The PDK used here is IHP SG13G2 with a modified .lib file: the timing, capacitance and power values were changed, while the .lef, .gds and wire RC files are unchanged. All results below are for the modified .lib, and differ from what the original PDK gives.

<file path="config.mk">
export PLATFORM = ihp-sg13g2
export DESIGN_NAME = spi_sched
export DESIGN_NICKNAME = d
export VERILOG_FILES = /design/src/rtl/spi_sched.sv
export SDC_FILE = /design/constraint.sdc
export NUM_CORES = 1
export LEC_CHECK = 0
export ABC_CLOCK_PERIOD_IN_PS = 2770
export BUFFER_PORTS_ARGS = -buffer_cell sg13g2_buf_2
export CAP_MARGIN = 15
export CORE_AREA = 20 20 97 100
export DETAILED_ROUTE_END_ITERATION = 10
export DIE_AREA = 0 0 117 120
export LIB_FILES = /design/modified/sg13g2_stdcell_typ_1p20V_25C.lib
export PLACE_DENSITY = 0.93
export RECOVER_POWER = 50
export SLEW_MARGIN = 15
export SYNTH_ARGS = -nofsm -noshare
export SYNTH_HDL_FRONTEND = slang
export SYNTH_SLANG_ARGS = --single-unit
</file>
<file path="constraint.sdc">
create_clock -name clk -period 2.77 [get_ports clk]
set_input_delay 0.554 -clock clk [delete_from_list [all_inputs] [get_ports clk]]
set_output_delay 0.554 -clock clk [all_outputs]
set_load 0.1 [all_outputs]
</file>
<file path="src/rtl/spi_sched.sv">
// rtl/spi_sched.sv - SPI master bus scheduler shared by NREQ requesters (option: SPI_SCHED_RR_EN)
module spi_sched #(
  parameter int NREQ    = 2,
  parameter int CLK_DIV = 2
) (
  input  logic              clk,
  input  logic              reset,
  input  logic [NREQ-1:0]   req,
  input  logic [8*NREQ-1:0] req_data,
  input  logic [NREQ-1:0]   req_cpha,
  output logic [NREQ-1:0]   grant,
  output logic              done,
  output logic [7:0]        rx_data,
  output logic              busy,
  output logic              sclk,
  output logic              mosi,
  input  logic              miso,
  output logic [NREQ-1:0]   cs
);

  localparam int CW = (CLK_DIV > 1) ? $clog2(CLK_DIV) : 1;
  localparam int IW = (NREQ > 1) ? $clog2(NREQ) : 1;
  localparam logic [CW-1:0] CNT_LAST = CW'(CLK_DIV - 1);

  typedef enum logic [2:0] {
    IDLE,
    LEAD,
    SHIFT,
    TRAIL,
    DONE
  } state_t;

  state_t          state;
  logic [CW-1:0]   cnt;
  logic            cnt_last;
  logic [3:0]      half;
  logic [3:0]      half_next;
  logic [7:0]      sr;
  logic            samp;
  logic            cpha;
  logic [IW-1:0]   win;
  logic            found;
  logic [NREQ-1:0] win_onehot;

  assign cnt_last   = (cnt == CNT_LAST);
  assign half_next  = half + 4'd1;
  assign win_onehot = NREQ'(1) << win;
  // The outgoing bit is always the top of the shift register.
  assign mosi       = sr[7];

`ifdef SPI_SCHED_RR_EN
  logic [IW-1:0] ptr;
  logic [IW-1:0] owner;

  // Round-robin pick: scan upward from the pointer, first pending requester wins.
  always_comb begin
    int idx;
    idx   = 0;
    win   = '0;
    found = 1'b0;
    for (int k = 0; k < NREQ; k++) begin
      idx = (int'(ptr) + k) % NREQ;
      if (!found && req[idx]) begin
        win   = IW'(idx);
        found = 1'b1;
      end
    end
  end
`else
  // Fixed priority pick: lowest pending index wins.
  always_comb begin
    win   = '0;
    found = 1'b0;
    for (int k = 0; k < NREQ; k++) begin
      if (!found && req[k]) begin
        win   = IW'(k);
        found = 1'b1;
      end
    end
  end
`endif

  // Transfer sequencer; every output is registered here.
  always_ff @(posedge clk) begin
    if (reset) begin
      state   <= IDLE;
      cnt     <= '0;
      half    <= '0;
      sr      <= '0;
      samp    <= 1'b0;
      cpha    <= 1'b0;
      cs      <= '1;
      grant   <= '0;
      sclk    <= 1'b0;
      done    <= 1'b0;
      busy    <= 1'b0;
      rx_data <= '0;
`ifdef SPI_SCHED_RR_EN
      ptr     <= '0;
      owner   <= '0;
`endif
    end else begin
      done <= 1'b0;
      case (state)
        IDLE: begin
          if (found) begin
            sr    <= req_data[8*win +: 8];
            cpha  <= req_cpha[win];
            cs    <= ~win_onehot;
            grant <= win_onehot;
            busy  <= 1'b1;
            cnt   <= '0;
            state <= LEAD;
`ifdef SPI_SCHED_RR_EN
            owner <= win;
`endif
          end
        end
        LEAD: begin
          if (cnt_last) begin
            // First rise happens here; CPHA 0 captures its first bit on it.
            cnt   <= '0;
            half  <= '0;
            sclk  <= 1'b1;
            state <= SHIFT;
            if (!cpha) samp <= miso;
          end else begin
            cnt <= cnt + 1'b1;
          end
        end
        SHIFT: begin
          if (cnt_last) begin
            cnt <= '0;
            if (half == 4'd15) begin
              state <= TRAIL;
            end else begin
              half <= half_next;
              sclk <= ~sclk;
              if (!half_next[0]) begin
                // Rising edge.
                if (cpha) sr <= {sr[6:0], samp};
                else      samp <= miso;
              end else begin
                // Falling edge; CPHA 0 skips the shift on the final fall.
                if (cpha)                    samp <= miso;
                else if (half_next != 4'd15) sr <= {sr[6:0], samp};
              end
            end
          end else begin
            cnt <= cnt + 1'b1;
          end
        end
        TRAIL: begin
          if (cnt_last) begin
            // Seven bits are already in the register; the eighth is still in samp.
            cnt     <= '0;
            cs      <= '1;
            grant   <= '0;
            done    <= 1'b1;
            rx_data <= {sr[6:0], samp};
            state   <= DONE;
          end else begin
            cnt <= cnt + 1'b1;
          end
        end
        DONE: begin
          busy  <= 1'b0;
          state <= IDLE;
`ifdef SPI_SCHED_RR_EN
          ptr   <= (owner == IW'(NREQ - 1)) ? '0 : owner + 1'b1;
`endif
        end
        default: state <= IDLE;
      endcase
    end
  end

endmodule
</file>
<file path="ihp-sg13g2_excerpts/config.mk">
# Excerpt of ihp-sg13g2/config.mk
# The design's config.mk overrides what is set with ?=.
export DONT_USE_CELLS += \
sg13g2_lgcp_1 \
sg13g2_sighold \
sg13g2_slgcp_1 \
sg13g2_dfrbp_2
export IO_PLACER_V ?= Metal2
export IO_PLACER_H ?= Metal3
export CORE_MARGIN ?= 17.5
export PLACE_DENSITY ?= 0.65
export MIN_ROUTING_LAYER    ?= Metal2
export MAX_ROUTING_LAYER    ?= Metal5
</file>
<file path="ihp-sg13g2_excerpts/tech.lef">
# Excerpt of ihp-sg13g2/lef/sg13g2_tech.lef
LAYER Metal1
  TYPE ROUTING ;
  DIRECTION HORIZONTAL ;
  PITCH 0.42 ;
  WIDTH 0.16 ;
END Metal1
LAYER Metal2
  TYPE ROUTING ;
  DIRECTION VERTICAL ;
  PITCH 0.48 ;
  WIDTH 0.20 ;
END Metal2
LAYER Metal3
  TYPE ROUTING ;
  DIRECTION HORIZONTAL ;
  PITCH 0.42 ;
  WIDTH 0.20 ;
END Metal3
LAYER Metal4
  TYPE ROUTING ;
  DIRECTION VERTICAL ;
  PITCH 0.48 ;
  WIDTH 0.20 ;
END Metal4
LAYER Metal5
  TYPE ROUTING ;
  DIRECTION HORIZONTAL ;
  PITCH 0.42 ;
  WIDTH 0.20 ;
END Metal5
# Excerpt of ihp-sg13g2/lef/sg13g2_stdcell.lef
SITE CoreSite
  CLASS CORE ;
  SIZE 0.48 BY 3.78 ;
END CoreSite
</file>
<file path="ihp-sg13g2_excerpts/setRC.tcl">
# Excerpt of ihp-sg13g2/setRC.tcl
# Resistance in kohm and capacitance in pF, per um of wire. Final timing uses extracted values instead.
set_layer_rc -layer Metal2 -resistance 2.53519E-03 -capacitance 1.69121E-04
set_layer_rc -layer Metal3 -resistance 1.54329E-03 -capacitance 1.82832E-04
set_layer_rc -layer Metal4 -resistance 6.31424E-04 -capacitance 1.66454E-04
set_layer_rc -layer Metal5 -resistance 6.84051E-04 -capacitance 8.57431E-05
set_wire_rc -signal -resistance 2.07259E-03 -capacitance 1.73072E-04
set_wire_rc -clock -resistance 2.48603E-03 -capacitance 1.44812E-04
</file>
<file path="ihp-sg13g2_excerpts/modified/cells.lib">
/* modified .lib: these are not the original PDK's values */
/* An excerpt, not the whole library; the values are the modified ones that the flow read. Cells:
   for some kinds of gate, the type with the most total area after synthesis of run 1. Some cells of
   the worst setup path after layout of run 1 are included. Some of that path's arcs have their
   delay table, with only the index points near the path's slews and loads. Of an arc's conditions,
   only those that set its delay on the path are kept. Further tables are examples, with their first
   few index points only. Other cells, attributes and tables are omitted. */
/* /design/modified/sg13g2_stdcell_typ_1p20V_25C.lib (modified) */
library (sg13g2_stdcell_typ_1p20V_25C) {
  delay_model : table_lookup;
  capacitive_load_unit (1,pf);
  leakage_power_unit : "1pW";
  time_unit : "1ns";
  voltage_unit : "1V";
  input_threshold_pct_fall : 50;
  input_threshold_pct_rise : 50;
  nom_voltage : 1.2;
  output_threshold_pct_fall : 50;
  output_threshold_pct_rise : 50;
  slew_lower_threshold_pct_fall : 20;
  slew_lower_threshold_pct_rise : 20;
  slew_upper_threshold_pct_fall : 80;
  slew_upper_threshold_pct_rise : 80;
  power_lut_template (POWER_7x7ds1) {
    variable_1 : input_transition_time;
    variable_2 : total_output_net_capacitance;
  }
  lu_table_template (TIMING_DELAY_7x7ds1) {
    variable_1 : input_net_transition;
    variable_2 : total_output_net_capacitance;
  }
  power_lut_template (passive_POWER_7x1ds1) {
    variable_1 : input_transition_time;
  }
  cell (sg13g2_a21oi_1) {
    area : 9.072;
    cell_leakage_power : 76.6996;
    pin (Y) {
      direction : "output";
      function : "!((A1*A2)+B1)";
    }
    pin (A1) {
      direction : "input";
      capacitance : 0.00277281;
    }
    pin (A2) {
      direction : "input";
      capacitance : 0.00280553;
    }
    pin (B1) {
      direction : "input";
      capacitance : 0.00264803;
    }
  }
  cell (sg13g2_a21oi_2) {
    area : 14.5152;
    pin (Y) {
      direction : "output";
      function : "!((A1*A2)+B1)";
      timing () {
        related_pin : "A2";
        timing_sense : negative_unate;
        timing_type : combinational;
        cell_fall (TIMING_DELAY_7x7ds1) {
          index_1 ("0.0186, 0.0966, 0.174");
          index_2 ("0.001, 0.0468");
          values ( \
            "0.0737124, 0.249644", \
            "0.124348, 0.317315", \
            "0.156812, 0.37572" \
          );
        }
      }
    }
    pin (A1) {
      direction : "input";
      capacitance : 0.005348;
    }
    pin (A2) {
      direction : "input";
      capacitance : 0.00559386;
    }
    pin (B1) {
      direction : "input";
      capacitance : 0.0051889;
    }
  }
  cell (sg13g2_a221oi_1) {
    area : 14.5152;
    pin (Y) {
      direction : "output";
      function : "!((A1*A2)+(B1*B2)+C1)";
      timing () {
        related_pin : "C1";
        timing_sense : negative_unate;
        timing_type : combinational;
        when : "(!A1 * !A2 * B1 * !B2)";
        cell_rise (TIMING_DELAY_7x7ds1) {
          index_1 ("0.0966, 0.174, 0.3294");
          index_2 ("0.001, 0.0234");
          values ( \
            "0.161512, 0.470926", \
            "0.197819, 0.528967", \
            "0.248328, 0.640282" \
          );
        }
      }
    }
    pin (A1) {
      direction : "input";
      capacitance : 0.00272923;
    }
    pin (A2) {
      direction : "input";
      capacitance : 0.00276227;
    }
    pin (B1) {
      direction : "input";
      capacitance : 0.00269057;
    }
    pin (B2) {
      direction : "input";
      capacitance : 0.00277894;
    }
    pin (C1) {
      direction : "input";
      capacitance : 0.00262743;
    }
  }
  cell (sg13g2_and2_1) {
    area : 9.072;
    cell_leakage_power : 138.986;
    pin (X) {
      direction : "output";
      function : "(A*B)";
      timing () {
        related_pin : "A";
        timing_sense : positive_unate;
        timing_type : combinational;
        cell_rise (TIMING_DELAY_7x7ds1) {
          index_1 ("0.0186, 0.0966");
          index_2 ("0.001, 0.0234, 0.039");
          values ( \
            "0.0669605, 0.136433, 0.180573", \
            "0.0994721, 0.169927, 0.213991" \
          );
        }
      }
    }
    pin (A) {
      direction : "input";
      capacitance : 0.00223745;
    }
    pin (B) {
      direction : "input";
      capacitance : 0.00223179;
    }
  }
  cell (sg13g2_buf_1) {
    area : 7.2576;
    pin (X) {
      direction : "output";
      function : "A";
      timing () {
        related_pin : "A";
        timing_sense : positive_unate;
        timing_type : combinational;
        cell_rise (TIMING_DELAY_7x7ds1) {
          index_1 ("0.174, 0.3294");
          index_2 ("0.0234, 0.039");
          values ( \
            "0.233967, 0.29365", \
            "0.277704, 0.337275" \
          );
        }
      }
    }
    pin (A) {
      direction : "input";
      capacitance : 0.00169754;
    }
  }
  cell (sg13g2_buf_16) {
    area : 45.36;
    cell_leakage_power : 983.627;
    pin (X) {
      direction : "output";
      function : "A";
    }
    pin (A) {
      direction : "input";
      capacitance : 0.0127874;
    }
  }
  cell (sg13g2_dfrbpq_1) {
    area : 48.9888;
    cell_leakage_power : 474.78;
    pin (Q) {
      direction : "output";
      function : "IQ";
      timing () {
        related_pin : "CLK";
        timing_sense : non_unate;
        timing_type : rising_edge;
        cell_rise (TIMING_DELAY_7x7ds1) {
          index_1 ("0.0186, 0.0966, 0.174");
          index_2 ("0.0234, 0.039, 0.0648");
          values ( \
            "0.385507, 0.460877, 0.585931", \
            "0.451881, 0.527453, 0.651884", \
            "0.496335, 0.571888, 0.696299" \
          );
        }
      }
    }
    pin (CLK) {
      direction : "input";
      capacitance : 0.00282507;
      internal_power () {
        rise_power (passive_POWER_7x1ds1) {
          index_1 ("0.0186, 0.0966, 0.174");
          values ( \
            "0.0156865, 0.0151379, 0.0151754" \
          );
        }
      }
    }
    pin (D) {
      direction : "input";
      capacitance : 0.00144801;
    }
    pin (RESET_B) {
      direction : "input";
      capacitance : 0.00518839;
    }
    ff (IQ,IQN) {
      clear : "RESET_B'";
      clocked_on : "CLK";
      next_state : "D";
    }
  }
  cell (sg13g2_inv_1) {
    area : 5.4432;
    cell_leakage_power : 30.2415;
    pin (Y) {
      direction : "output";
      function : "!(A)";
      timing () {
        related_pin : "A";
        timing_sense : negative_unate;
        timing_type : combinational;
        cell_rise (TIMING_DELAY_7x7ds1) {
          index_1 ("0.0186, 0.0966, 0.174");
          index_2 ("0.001, 0.0234, 0.039");
          values ( \
            "0.0289962, 0.119705, 0.180673", \
            "0.0561651, 0.179604, 0.243002", \
            "0.0697376, 0.227052, 0.297844" \
          );
        }
      }
    }
    pin (A) {
      direction : "input";
      capacitance : 0.00295347;
    }
  }
  cell (sg13g2_mux2_1) {
    area : 18.144;
    cell_leakage_power : 133.023;
    pin (X) {
      direction : "output";
      function : "(!S*A0)+(S*A1)";
      timing () {
        related_pin : "A0";
        timing_sense : positive_unate;
        timing_type : combinational;
        cell_rise (TIMING_DELAY_7x7ds1) {
          index_1 ("0.0186, 0.0966, 0.174");
          index_2 ("0.001, 0.0234, 0.039");
          values ( \
            "0.0909821, 0.172309, 0.223429", \
            "0.13188, 0.213591, 0.264821", \
            "0.159711, 0.24245, 0.293845" \
          );
        }
      }
      internal_power () {
        related_pin : "S";
        rise_power (POWER_7x7ds1) {
          index_1 ("0.0186, 0.0966");
          index_2 ("0.001, 0.0234, 0.039");
          values ( \
            "0.0123444, 0.012862, 0.0128994", \
            "0.0122202, 0.0127116, 0.012791" \
          );
        }
      }
    }
    pin (A0) {
      direction : "input";
      capacitance : 0.00241908;
    }
    pin (A1) {
      direction : "input";
      capacitance : 0.00250961;
    }
    pin (S) {
      direction : "input";
      capacitance : 0.00439377;
    }
  }
  cell (sg13g2_nand2_1) {
    area : 7.2576;
    cell_leakage_power : 63.3716;
    pin (Y) {
      direction : "output";
      function : "!(A*B)";
      internal_power () {
        related_pin : "B";
        rise_power (POWER_7x7ds1) {
          index_1 ("0.0186, 0.0966");
          index_2 ("0.001, 0.0234");
          values ( \
            "0.00212915, 0.00229019", \
            "0.00196264, 0.0021416" \
          );
        }
      }
    }
    pin (A) {
      direction : "input";
      capacitance : 0.00274163;
    }
    pin (B) {
      direction : "input";
      capacitance : 0.00282921;
    }
  }
  cell (sg13g2_nand2b_1) {
    area : 9.072;
    pin (Y) {
      direction : "output";
      function : "!(!A_N*B)";
      timing () {
        related_pin : "A_N";
        timing_sense : positive_unate;
        timing_type : combinational;
        cell_rise (TIMING_DELAY_7x7ds1) {
          index_1 ("0.174, 0.3294, 0.6408");
          index_2 ("0.001, 0.0234, 0.039");
          values ( \
            "0.171425, 0.278728, 0.348987", \
            "0.219142, 0.330052, 0.400169", \
            "0.283616, 0.404506, 0.474229" \
          );
        }
      }
    }
    pin (A_N) {
      direction : "input";
      capacitance : 0.00213007;
    }
    pin (B) {
      direction : "input";
      capacitance : 0.0028741;
    }
  }
  cell (sg13g2_nor2_1) {
    area : 7.2576;
    cell_leakage_power : 72.1434;
    pin (Y) {
      direction : "output";
      function : "!(A+B)";
      timing () {
        related_pin : "A";
        timing_sense : negative_unate;
        timing_type : combinational;
        cell_rise (TIMING_DELAY_7x7ds1) {
          index_1 ("0.0186, 0.0966, 0.174");
          index_2 ("0.001, 0.0234");
          values ( \
            "0.0683751, 0.281855", \
            "0.106945, 0.332585", \
            "0.127903, 0.376849" \
          );
        }
      }
    }
    pin (A) {
      direction : "input";
      capacitance : 0.00319271;
    }
    pin (B) {
      direction : "input";
      capacitance : 0.00306501;
    }
  }
  cell (sg13g2_o21ai_1) {
    area : 9.072;
    cell_leakage_power : 60.7872;
    pin (Y) {
      direction : "output";
      function : "!((A1+A2)*B1)";
      timing () {
        related_pin : "A1";
        timing_sense : negative_unate;
        timing_type : combinational;
        cell_rise (TIMING_DELAY_7x7ds1) {
          index_1 ("0.0186, 0.0966, 0.174");
          index_2 ("0.001, 0.0234, 0.039");
          values ( \
            "0.0775361, 0.259407, 0.383941", \
            "0.110604, 0.296997, 0.42186", \
            "0.132105, 0.329167, 0.454487" \
          );
        }
      }
    }
    pin (A1) {
      direction : "input";
      capacitance : 0.00354013;
    }
    pin (A2) {
      direction : "input";
      capacitance : 0.00350763;
    }
    pin (B1) {
      direction : "input";
      capacitance : 0.00337011;
    }
  }
  cell (sg13g2_or3_1) {
    area : 12.7008;
    cell_leakage_power : 63.4;
    pin (X) {
      direction : "output";
      function : "(A+B+C)";
      timing () {
        related_pin : "A";
        timing_sense : positive_unate;
        timing_type : combinational;
        cell_rise (TIMING_DELAY_7x7ds1) {
          index_1 ("0.0186, 0.0966, 0.174");
          index_2 ("0.001, 0.0234");
          values ( \
            "0.0968346, 0.198296", \
            "0.158163, 0.260215", \
            "0.199858, 0.303549" \
          );
        }
      }
    }
    pin (A) {
      direction : "input";
      capacitance : 0.00215321;
    }
    pin (B) {
      direction : "input";
      capacitance : 0.00209793;
    }
    pin (C) {
      direction : "input";
      capacitance : 0.00199456;
    }
  }
  cell (sg13g2_tiehi) {
    area : 7.2576;
    cell_leakage_power : 27.2911;
    pin (L_HI) {
      direction : "output";
      function : "1";
    }
  }
  cell (sg13g2_xor2_1) {
    area : 14.5152;
    cell_leakage_power : 101.649;
    pin (X) {
      direction : "output";
      function : "(A^B)";
      timing () {
        related_pin : "B";
        timing_sense : positive_unate;
        timing_type : combinational;
        when : "!A";
        cell_rise (TIMING_DELAY_7x7ds1) {
          index_1 ("0.0966, 0.174, 0.3294");
          index_2 ("0.001, 0.0234");
          values ( \
            "0.158202, 0.352886", \
            "0.189927, 0.384724", \
            "0.236767, 0.432042" \
          );
        }
      }
    }
    pin (A) {
      direction : "input";
      capacitance : 0.00591763;
    }
    pin (B) {
      direction : "input";
      capacitance : 0.00528968;
    }
  }
}
</file>
The following results are with the modified .lib, not the original.
# [Cells and area after synthesis of run 1, for the excerpt's cell types]
[synth_cells_by_type] cell="dfrbpq_1" n=33 area_um2=1616.6
[synth_cells_by_type] cell="mux2_1" n=18 area_um2=326.6
[synth_cells_by_type] cell="nand2_1" n=24 area_um2=174.2
[synth_cells_by_type] cell="nor2_1" n=24 area_um2=174.2
[synth_cells_by_type] cell="a21oi_1" n=18 area_um2=163.3
[synth_cells_by_type] cell="buf_16" n=2 area_um2=90.7
[synth_cells_by_type] cell="buf_1" n=7 area_um2=50.8
[synth_cells_by_type] cell="and2_1" n=4 area_um2=36.3
[synth_cells_by_type] cell="nand2b_1" n=4 area_um2=36.3
[synth_cells_by_type] cell="o21ai_1" n=4 area_um2=36.3
[synth_cells_by_type] cell="a221oi_1" n=2 area_um2=29.0
[synth_cells_by_type] cell="xor2_1" n=2 area_um2=29.0
[synth_cells_by_type] cell="or3_1" n=2 area_um2=25.4
[synth_cells_by_type] cell="inv_1" n=3 area_um2=16.3
[synth_cells_by_type] cell="a21oi_2" n=1 area_um2=14.5
[synth_cells_by_type] cell="tiehi" n=1 area_um2=7.3
[synth_cells_by_type] cell="other types (17)" n=56 area_um2=593.2
[synth_cells_by_type] cell="all cells" n=205 area_um2=3420.0

# [Cell delays on the worst setup path of the routed design of run 1]
# Extracted parasitics: loads include the wires, and delays are computed at the effective capacitance, not at the whole load.
[layout_path_start] kind="register -> register" launch_clock_arrival_ns=0.3021
[layout_arcs] cell="dfrbpq_1" arc="CLK -> Q" edges="rise -> rise" wire_delay_in_ns=0.0000 input_transition_ns=0.0573 fanout=5 output_load_pF=0.0271 arc_delay_ns=0.4361 t_out_ns=0.7383
[layout_arcs] cell="buf_1" arc="A -> X" edges="rise -> rise" wire_delay_in_ns=0.0003 input_transition_ns=0.2017 fanout=8 output_load_pF=0.0376 arc_delay_ns=0.2960 t_out_ns=1.0346
[layout_arcs] cell="xor2_1" arc="B -> X" edges="rise -> rise" wire_delay_in_ns=0.0000 input_transition_ns=0.2181 fanout=2 output_load_pF=0.0103 arc_delay_ns=0.2844 t_out_ns=1.3191
[layout_arcs] cell="nand2_2" arc="B -> Y" edges="rise -> fall" wire_delay_in_ns=0.0001 input_transition_ns=0.1841 fanout=4 output_load_pF=0.0152 arc_delay_ns=0.1820 t_out_ns=1.5012
[layout_arcs] cell="a221oi_1" arc="C1 -> Y" edges="fall -> rise" wire_delay_in_ns=0.0001 input_transition_ns=0.1687 fanout=2 output_load_pF=0.0105 arc_delay_ns=0.3349 t_out_ns=1.8362
[layout_arcs] cell="nand2b_1" arc="A_N -> Y" edges="rise -> rise" wire_delay_in_ns=0.0002 input_transition_ns=0.3562 fanout=1 output_load_pF=0.0069 arc_delay_ns=0.2540 t_out_ns=2.0904
[layout_arcs] cell="a21oi_2" arc="A2 -> Y" edges="rise -> fall" wire_delay_in_ns=0.0000 input_transition_ns=0.0852 fanout=1 output_load_pF=0.0028 arc_delay_ns=0.1246 t_out_ns=2.2151
[layout_capture] arrival_time_ns=2.2151 required_ns=2.8350 path_slack_ns=0.6199

The following results are with the modified .lib, not the original.
==> impl_metrics.yaml, run 1 <==
synthesis:
  ys.flop_type: "dfrbpq_1"
  yosysTopAreaCell: "dfrbpq_1"
  synth_top_area_frac: 0.473
  synthTopCellsByArea: "dfrbpq_1, mux2_1, nand2_1"
  synth_most_common_cell: "dfrbpq_1"
  yosys_warnings: 1
  ys_seq_area_frac: 0.473
  ys_ff_latch: 33
  synthCells: 205
  syn-cell-area_um2: 3420
  synthDistinctLibCells: 33
  synth_common_cells: "dfrbpq_1, nand2_1, nor2_1"
  syn_avg_cell_area_um2: 16.7
global_route:
  grt_overflow_total: 0
  grt_pass1_wl_mm: 9.96
  grt_use_metal4: 0.00486
  track_usage: 0.0659
  antenna_found_initial: 0
  grt_use_metal3: 0.0910
  top_usage_layer: "Metal2"
  first_global_vias: 1567
  grt_max_degree: 9
  use_metal2: 0.182
sta:
  fmax_mhz: 465
  rsz0062_at_grt: "no"
  fin_crit_sh: 0.776
  finalSetupTns_ns: 0
  setup_violations: 0
  relSlewSlack: 0.759
  drv_fanout: 0
  finalClockSkew_ns: 0.0103
  hold_ws_ns: 0.496
  min_period_ns: 2.15
  tightestPinTransition_ns: 0.605
  slew_viol_final: 0
  finalHoldViolations: 0
worst_setup_path:
  r2r-start: "state[1]"
  ff2ff_path_depth: 6
  worst_path_max_delay_cell: "dfrbpq_1"
  r2r-end: "samp"
  crit_required_ns: 2.84
  cp_num_buf_inv: 1
  cpPeakStageDelay_ns: 0.44
  end_kind: "flip-flop"
  crit_chain: "buf_1 -> xor2_1 -> nand2_2 -> a221oi_1 -> nand2b_1 -> a21oi_2"
  setup.worst_path.start: "state[1]"
  critPathTopFamily: "compound AO/OA/AOI/OAI gates"
  regToRegSetupSlack_ns: 0.62
  start_kind: "flip-flop"
  critPathKind: "reg -> reg"
  worstPathArrival_ns: 2.22
  cp_max_fo: 8
drt:
  drc_errors: 0
  drtIter0Drc: 114
  vias: 1633
  drt_pass1_iterations: 4
  wl_mm: 6.38
  wl_per_cell_um: 21.9
  ant_nets: 0
  viasPerCell: 5.61
min_path:
  hold_path_class: "in -> reg"
  min-delay-start: "reset"
  min_path_cells: 2
  min_delay_worst_endpoint: "state[2]"
power:
  p_clk_frac: 0.188
  pwr-share-seq: 0.687
  p_comb_frac: 0.125
  leakage_nw: 73.0
  powerDensity_nw_per_um2: 354
  p_switching_w: 0.000221
  intPower_w: 0.00120
  peakVddDrop_mv: 2.43
  switching_share: 0.156
finish:
  syn_to_final_growth_pct: 17.3
  utilization: 0.691
  nNetsFinal: 309
  n_antenna_cell: 0
  drive_gt1_frac: 0.127
  final_cell_area_um2: 4010
flow_run:
  drv_cap: 0
floorplan:
  die_x_um: 117
  fp.dieH_um: 120
  tap_cells: 0
  start_util: 0.589
  coreArea_um2: 5810
  fp.dieArea_um2: 14000
  ios: 39
  num_rows: 20
cts:
  post_cts_resized: 0
  clock_latency_ns: 0.31
  numCtsBuffers: 9
  clk_pin_slew_ns: 0.06
  cts_num_sinks: 33
  cts_tree: "built"
  cts_root_buffer: "buf_4"
  htree_num_levels: 3
  cts_max_path_buffers: 2
  postCtsSetupBuffers: 0
  holdBufCountCts: 0
placed_design:
  gp_congestion: 0.548
  portBuffers: 38
  hpwlAfterDp_mm: 4.95
  post_dp_cell_area_um2: 3880
status:
  status: "finished clean"
-- sequential cells by signal, summed over array words and instances, names as in the netlist --
name / flops
rx_data: 8
sr: 8
half: 4
state: 3
cs: 2
grant: 2
busy: 1
cnt: 1
cpha: 1
done: 1
samp: 1
sclk: 1
-- power by group through the flow --
stage / clock network [W] / logic [W] / registers, W
after detailed placement: 0 / 0.000178 / 0.000989
after floorplan: 0 / 0.000127 / 0.00102
after global routing: 0.000297 / 0.000189 / 0.000975
after global placement: 0 / 0.000174 / 0.000987
final: 0.000267 / 0.000177 / 0.000975
after CTS: 0.000272 / 0.000179 / 0.000974
-- how the worst max path moves through the flow --
| stage | slack [ns] | to | cells past startpoint |
|---|---|---|---|
| 6_report | 0.62 | samp | 6 |
| 5_1_grt | 0.48 | samp | 6 |
| 4_1_cts | 0.67 | samp | 6 |
| 3_5_place_dp | 0.50 | sr[5] | 7 |
| 3_3_place_gp | 0.63 | sr[5] | 7 |
| 2_1_floorplan | 1.07 | sr[0] | 6 |
-- cell usage in the layout, fill, tap and decap left out, types with 10 or more instances in the layout --
| cell type | count |
|---|---|
| dfrbpq_1 | 33 |
| tiehi | 33 |
| buf_1 | 31 |
| nor2_1 | 24 |
| nand2_1 | 24 |
| buf_2 | 22 |
| mux2_1 | 18 |
| a21oi_1 | 18 |
| nor3_1 | 14 |
| nor2b_1 | 12 |
| inv_1 | 10 |
-- cell type report --
| type | count | area, um2 |
|---|---|---|
| clock inverters | 7 | 38.1 |
| tie cells | 33 | 240 |
| multi-input cells | 153 | 1550 |
| inverters | 3 | 16.3 |
| fillers | 307 | 1790 |
| repair buffers | 53 | 425 |
| flip-flops and latches | 33 | 1620 |
| clock buffers | 9 | 131 |
-- layer usage --
metal   up-vias  share of wire  routed length [um]
Metal5        -         0.0082                  52
Metal2      690           0.53                3400
Metal1      858              -                   -
Metal3       79           0.40                2520
Metal4        6          0.064                 407
-- cell families (layout without fill, tap and decap cells) --
kind of cell,after synthesis,in the layout,synth area share
XOR/XNOR,2,2,0.00849
AO/OA/AOI/OAI,31,31,0.0912
buffers and inverters,18,72,0.0722
flip-flops,33,33,0.473
AND/OR/NAND/NOR,102,102,0.258
other,1,33,0.00212
multiplexers,18,18,0.0955
-- per-stage QoR --
stage	power, W	std cells	setup slack, ns
final	0.00142	291	0.620
after global routing	0.00146	291	0.481
after CTS	0.00143	291	0.669
after detailed placement	0.00117	275	0.496
after global placement	0.00116	275	0.626
after floorplan	0.00114	237	1.07
-- worst register-to-register path, stage by stage, from the launching register on --
cell	delay [ns]
dfrbpq_1	0.44
buf_1	0.30
xor2_1	0.28
nand2_2	0.18
a221oi_1	0.34
nand2b_1	0.25
a21oi_2	0.12
Note: power is estimated with default switching activity, not from simulation.
==> run 2, diff against run 1 <==
--- a/config.mk
+++ b/config.mk
@@ -5,14 +5,14 @@
 export SDC_FILE = /design/constraint.sdc
 export NUM_CORES = 1
 export LEC_CHECK = 0
-export ABC_CLOCK_PERIOD_IN_PS = 2770
+export ABC_CLOCK_PERIOD_IN_PS = 2000
 export BUFFER_PORTS_ARGS = -buffer_cell sg13g2_buf_2
 export CAP_MARGIN = 15
-export CORE_AREA = 20 20 97 100
+export CORE_AREA = 20 20 100 103
 export DETAILED_ROUTE_END_ITERATION = 10
-export DIE_AREA = 0 0 117 120
+export DIE_AREA = 0 0 120 123
 export LIB_FILES = /design/modified/sg13g2_stdcell_typ_1p20V_25C.lib
-export PLACE_DENSITY = 0.93
+export PLACE_DENSITY = 0.87
 export RECOVER_POWER = 50
 export SLEW_MARGIN = 15
 export SYNTH_ARGS = -nofsm -noshare
==> constraint.sdc (replaced) <==
create_clock -name clk -period 2 [get_ports clk]
set_input_delay 0.4 -clock clk [delete_from_list [all_inputs] [get_ports clk]]
set_output_delay 0.4 -clock clk [all_outputs]
set_load 0.1 [all_outputs]
The following results are with the modified .lib, not the original.
==> run 2 against run 1 <==
Effect of this change:
- sequential share of layout area is 0.34 points lower
- largest cell class unchanged
- wire length is 3.9% lower
- global-route usage is 0.65 points lower
- utilization is 5.0 points lower
- clock power is 38% higher
- sequential power is 38% higher
- die area is 5.1% higher
==> impl_metrics.yaml, run 2 (synthesis results as in run 1) <==
placed_design:
  portBuffers: 38
  hpwlAfterDp_mm: 4.77
  placed_cells: 278
  gp_congestion: 0.496
drt:
  metal2Wirelength_mm: 3.59
  viasPerCell: 5.28
  wl_metal4_um: 213
  metal3WireLength_mm: 2.32
  drc_errors: 0
  drt_pass1_iterations: 4
  ant_nets: 0
  wl_mm: 6.13
  drtIter0Drc: 97
  vias: 1563
  wl_per_cell_um: 20.7
cts:
  numCtsBuffers: 9
  holdBufCountCts: 0
  htree_num_levels: 3
  cts_num_sinks: 33
  cts_max_path_buffers: 2
  cts_root_buffer: "buf_4"
  clock_latency_ns: 0.31
  cts_tree: "built"
  clk_pin_slew_ns: 0.06
sta:
  finalClockSkew_ns: 0.00656
  finalSetupTns_ns: 0
  drv_fanout: 0
  finalHoldViolations: 0
  rsz0062_at_grt: "yes"
  tightestPinTransition_ns: 0.603
  min_period_ns: 1.88
  slew_viol_final: 0
  fmax_mhz: 531
  relSlewSlack: 0.760
  setup_violations: 0
  fin_crit_sh: 0.942
finish:
  n_antenna_cell: 0
  stdcell_count: 296
  mostFrequentLayoutCells: "buf_1, tiehi, dfrbpq_1"
  nNetsFinal: 314
  syn_to_final_growth_pct: 18.6
  drive_gt1_frac: 0.139
  reg_top3: "rx_data (8), sr (8), half (4)"
  final_common_cell: "buf_1"
floorplan:
  start_util: 0.541
  die_x_um: 120
  fp.dieArea_um2: 14800
  ios: 39
  fp.dieH_um: 123
  num_rows: 21
  tap_cells: 0
  coreArea_um2: 6330
worst_setup_path:
  critPathKind: "reg -> reg"
  worstPathArrival_ns: 1.99
  start_kind: "flip-flop"
  crit_chain: "nand2b_2 -> nor2_1 -> nand2_1 -> a22oi_1 -> buf_2 -> mux2_1"
  end_kind: "flip-flop"
  cp_max_fo: 8
  worst_path_max_delay_cell: "dfrbpq_1"
  cpPeakStageDelay_ns: 0.42
  crit_required_ns: 2.10
power:
  switching_share: 0.153
  p_clk_frac: 0.188
  peakVddDrop_mv: 2.34
  powerDensity_nw_per_um2: 484
  intPower_w: 0.00166
  p_comb_frac: 0.124
  p_switching_w: 0.000301
  pwr-share-seq: 0.688
  leakage_nw: 85.7
status:
  status: "finished clean"
min_path:
  hold_path_class: "in -> reg"
global_route:
  first_global_vias: 1541
  grt_overflow_total: 0
  grt_pass1_wl_mm: 9.51
  grt_max_degree: 9
  track_usage: 0.0594
  antenna_found_initial: 0
flow_run:
  drv_cap: 0
## run 2: layout make-up
class	count	area [um2]
fillers	366	2270
flip-flops and latches	33	1620
multi-input cells	153	1550
repair buffers	58	464
tie cells	33	240
clock buffers	9	131
clock inverters	7	38.1
inverters	3	16.3
## run 2: path summary, 6_finish.rpt
kind | startpoint | to | slack [ns] | depth (start not counted)
max reg2reg | state[0] | sr[6] | 0.12 | 6
min | reset | rx_data[6] | 0.38 | 2
max | state[0] | sr[6] | 0.12 | 6
min reg2reg | rx_data[1] | rx_data[1] | 0.57 | 2
## run 2: critical path: cells and delay by family (launching register included)
kind                   cells  cell delay (ns)
flip-flops                 1             0.42
multiplexers               1             0.23
buffers and inverters      1             0.27
AO/OA/AOI/OAI              1             0.17
AND/OR/NAND/NOR            3             0.59
## run 2: metrics by stage
stage                     setup slack (ns)  utilization  hold WS, ns  total power (W)  area, um2
final                                0.116        0.641        0.382          0.00196       4060
after global routing               -0.0638        0.641        0.391          0.00202       4060
after CTS                           0.0936        0.643        0.384          0.00197       4070
after detailed placement            0.0661        0.616        0.545          0.00162       3900
after global placement               0.156        0.616        0.534          0.00161       3900
after floorplan                      0.320            -        0.536          0.00158       3650
## run 2: per-layer routing
| metal | part of all wire | track usage | vias up |
|---|---|---|---|
| Metal1 | - | - | 863 |
| Metal2 | 0.59 | 0.167 | 659 |
| Metal3 | 0.38 | 0.0803 | 41 |
| Metal4 | 0.035 | 0 | 0 |
| Metal5 | 0 | 0 | - |
## run 2: what timing repair did
action	in CTS	in global routing
setup endpoints to repair	1	8
gates resized for setup	1	3
cloned	0	0
pin swaps	0	1
setup buffers	0	2
## run 2: power groups by stage
stage	Sequential, W	Clock, W	Combinational, W
final	0.00135	0.000368	0.000243
after global routing	0.00135	0.000402	0.000261
after CTS	0.00135	0.000377	0.000247
after detailed placement	0.00137	0	0.000245
after global placement	0.00137	0	0.000240
after floorplan	0.00141	0	0.000175
==> run 3, diff against run 2 <==
--- a/config.mk
+++ b/config.mk
@@ -8,9 +8,9 @@
 export ABC_CLOCK_PERIOD_IN_PS = 2000
 export BUFFER_PORTS_ARGS = -buffer_cell sg13g2_buf_2
 export CAP_MARGIN = 15
-export CORE_AREA = 20 20 100 103
+export CORE_AREA = 18 18 98 101
 export DETAILED_ROUTE_END_ITERATION = 10
-export DIE_AREA = 0 0 120 123
+export DIE_AREA = 0 0 116 119
 export LIB_FILES = /design/modified/sg13g2_stdcell_typ_1p20V_25C.lib
 export PLACE_DENSITY = 0.87
 export RECOVER_POWER = 50
The following results are with the modified .lib, not the original.
==> run 3 against run 2 <==
Effect of this change:
- first-iteration DRC count grew 38%
- global-route usage grew 0.52 points
- final area rose by 0.72%
- sequential share of layout area down 0.33 points
- clock-buffer cell count did not move
- die area fell by 6.5%
- hold slack gained 0.037 ns
- critical path type unchanged
- critical endpoint is now samp
==> impl_metrics.yaml, run 3 (synthesis results as in run 1) <==
drt:
  drc_errors: 0
  metal2Wirelength_mm: 3.52
  drtIter0Drc: 134
  wl_mm: 6.11
  wl_per_cell_um: 20.4
  vias: 1558
  metal3WireLength_mm: 2.47
  viasPerCell: 5.21
  drt_pass1_iterations: 4
  ant_nets: 0
  wl_metal4_um: 112
sta:
  setup_violations: 0
  tightestPinTransition_ns: 0.585
  min_period_ns: 1.90
  relSlewSlack: 0.767
  finalHoldViolations: 0
  setup_slack_ns: 0.0961
  drv_fanout: 0
  slew_viol_final: 0
  finalClockSkew_ns: 0.0105
  fmax_mhz: 525
  fin_crit_sh: 0.952
cts:
  holdBufCountCts: 0
  cts_tree: "built"
  numCtsBuffers: 9
  clock_latency_ns: 0.31
  cts_max_path_buffers: 2
  cts_num_sinks: 33
  cts_root_buffer: "buf_4"
  htree_num_levels: 3
  clk_pin_slew_ns: 0.06
finish:
  reg_top3: "rx_data (8), sr (8), half (4)"
  final_common_cell: "buf_1"
  n_antenna_cell: 0
  nNetsFinal: 317
  syn_to_final_growth_pct: 19.4
  mostFrequentLayoutCells: "buf_1, tiehi, dfrbpq_1"
  drive_gt1_frac: 0.137
worst_setup_path:
  worstPathArrival_ns: 1.98
  crit_required_ns: 2.08
  start_kind: "flip-flop"
  critPathKind: "reg -> reg"
  cp_max_fo: 5
  r2r-end: "samp"
  regToRegSetupSlack_ns: 0.1
  ff2ff_path_depth: 5
  r2r-start: "state[0]"
  end_kind: "flip-flop"
floorplan:
  die_x_um: 116
  num_rows: 21
  fp.dieH_um: 119
  start_util: 0.541
  fp.dieArea_um2: 13800
  ios: 39
  coreArea_um2: 6330
  tap_cells: 0
global_route:
  grt_pass1_wl_mm: 9.81
  track_usage: 0.0646
  grt_overflow_total: 0
  first_global_vias: 1606
  grt_max_degree: 9
  antenna_found_initial: 0
power:
  p_total_w: 0.00197
  leakage_nw: 86.5
  peakVddDrop_mv: 5.40
  powerDensity_nw_per_um2: 483
status:
  status: "finished clean"
placed_design:
  gp_congestion: 0.493
  portBuffers: 38
  dpl_worst_slack_ns: 0.0929
  hpwlAfterDp_mm: 4.85
min_path:
  min-delay-start: "miso"
  min_path_cells: 3
  hold_path_class: "in -> reg"
  min_delay_worst_endpoint: "samp"
flow_run:
  drv_cap: 0
[run 3: cell count changes in the layout (fill, tap and decap cells not counted)]
cell      before  now
nor2_1        25   24
buf_1         34   37
buf_4          9   10
dfrbpq_1      31   32
dfrbpq_2       2    1
nor2_2         0    1
buf_2         24   23
[run 3: report_power, final]
| part | switching (W) | total, W | internal [W] |
|---|---|---|---|
| Combinational | 0.000125 | 0.000250 | 0.000126 |
| Sequential | 0.0000193 | 0.00135 | 0.00133 |
| Clock | 0.000162 | 0.000372 | 0.000210 |
[run 3: worst max path at each step]
stage / start / to / depth (start not counted)
floorplan: state[1] / samp / 6
detailed placement: state[0] / sr[5] / 6
finish: state[0] / samp / 5
global route: state[0] / sr[5] / 6
global placement: state[0] / sr[5] / 6
CTS: state[0] / sr[5] / 6
[run 3: timing repair]
item / CTS / global route
resized for setup: 0 / 4
endpoints found under the setup margin: 0 / 14
hold endpoints to repair: 0 / 0
setup buffers: 0 / 2
[run 3: metrics by stage]
stage	cell area, um2	TNS (ns)	hold WS (ns)	instances	util
6_report	4080	0	0.419	299	0.646
5_1_grt	4080	-0.0151	0.402	299	0.646
4_1_cts	4090	0	0.407	297	0.647
3_5_place_dp	3920	0	0.547	281	0.620
3_3_place_gp	3920	0	0.533	281	0.620
2_1_floorplan	3650	0	0.536	237	-
[run 3: area by class of cell]
class                      instances  area (um2)
clock inverter                     7        38.1
multi-input combinational        153        1550
tie                               33         240
timing repair buffer              61         492
sequential                        33        1620
fill                             357        2240
clock buffer                       9         131
inverter                           3        16.3
[run 3: critical path, cell delays in order, from the launching register on]
cell and delay [ns]:
dfrbpq_1 0.41, nand2b_2 0.29, or3_1 0.24, a221oi_1 0.35, nand2b_1 0.25, a21oi_2 0.13
[run 3: routing by layer]
| layer | global-route usage | share of wire | vias up |
|---|---|---|---|
| Metal1 | - | - | 870 |
| Metal2 | 0.172 | 0.58 | 662 |
| Metal3 | 0.0971 | 0.40 | 26 |
| Metal4 | 0.000351 | 0.018 | 0 |
| Metal5 | 0 | 0 | - |
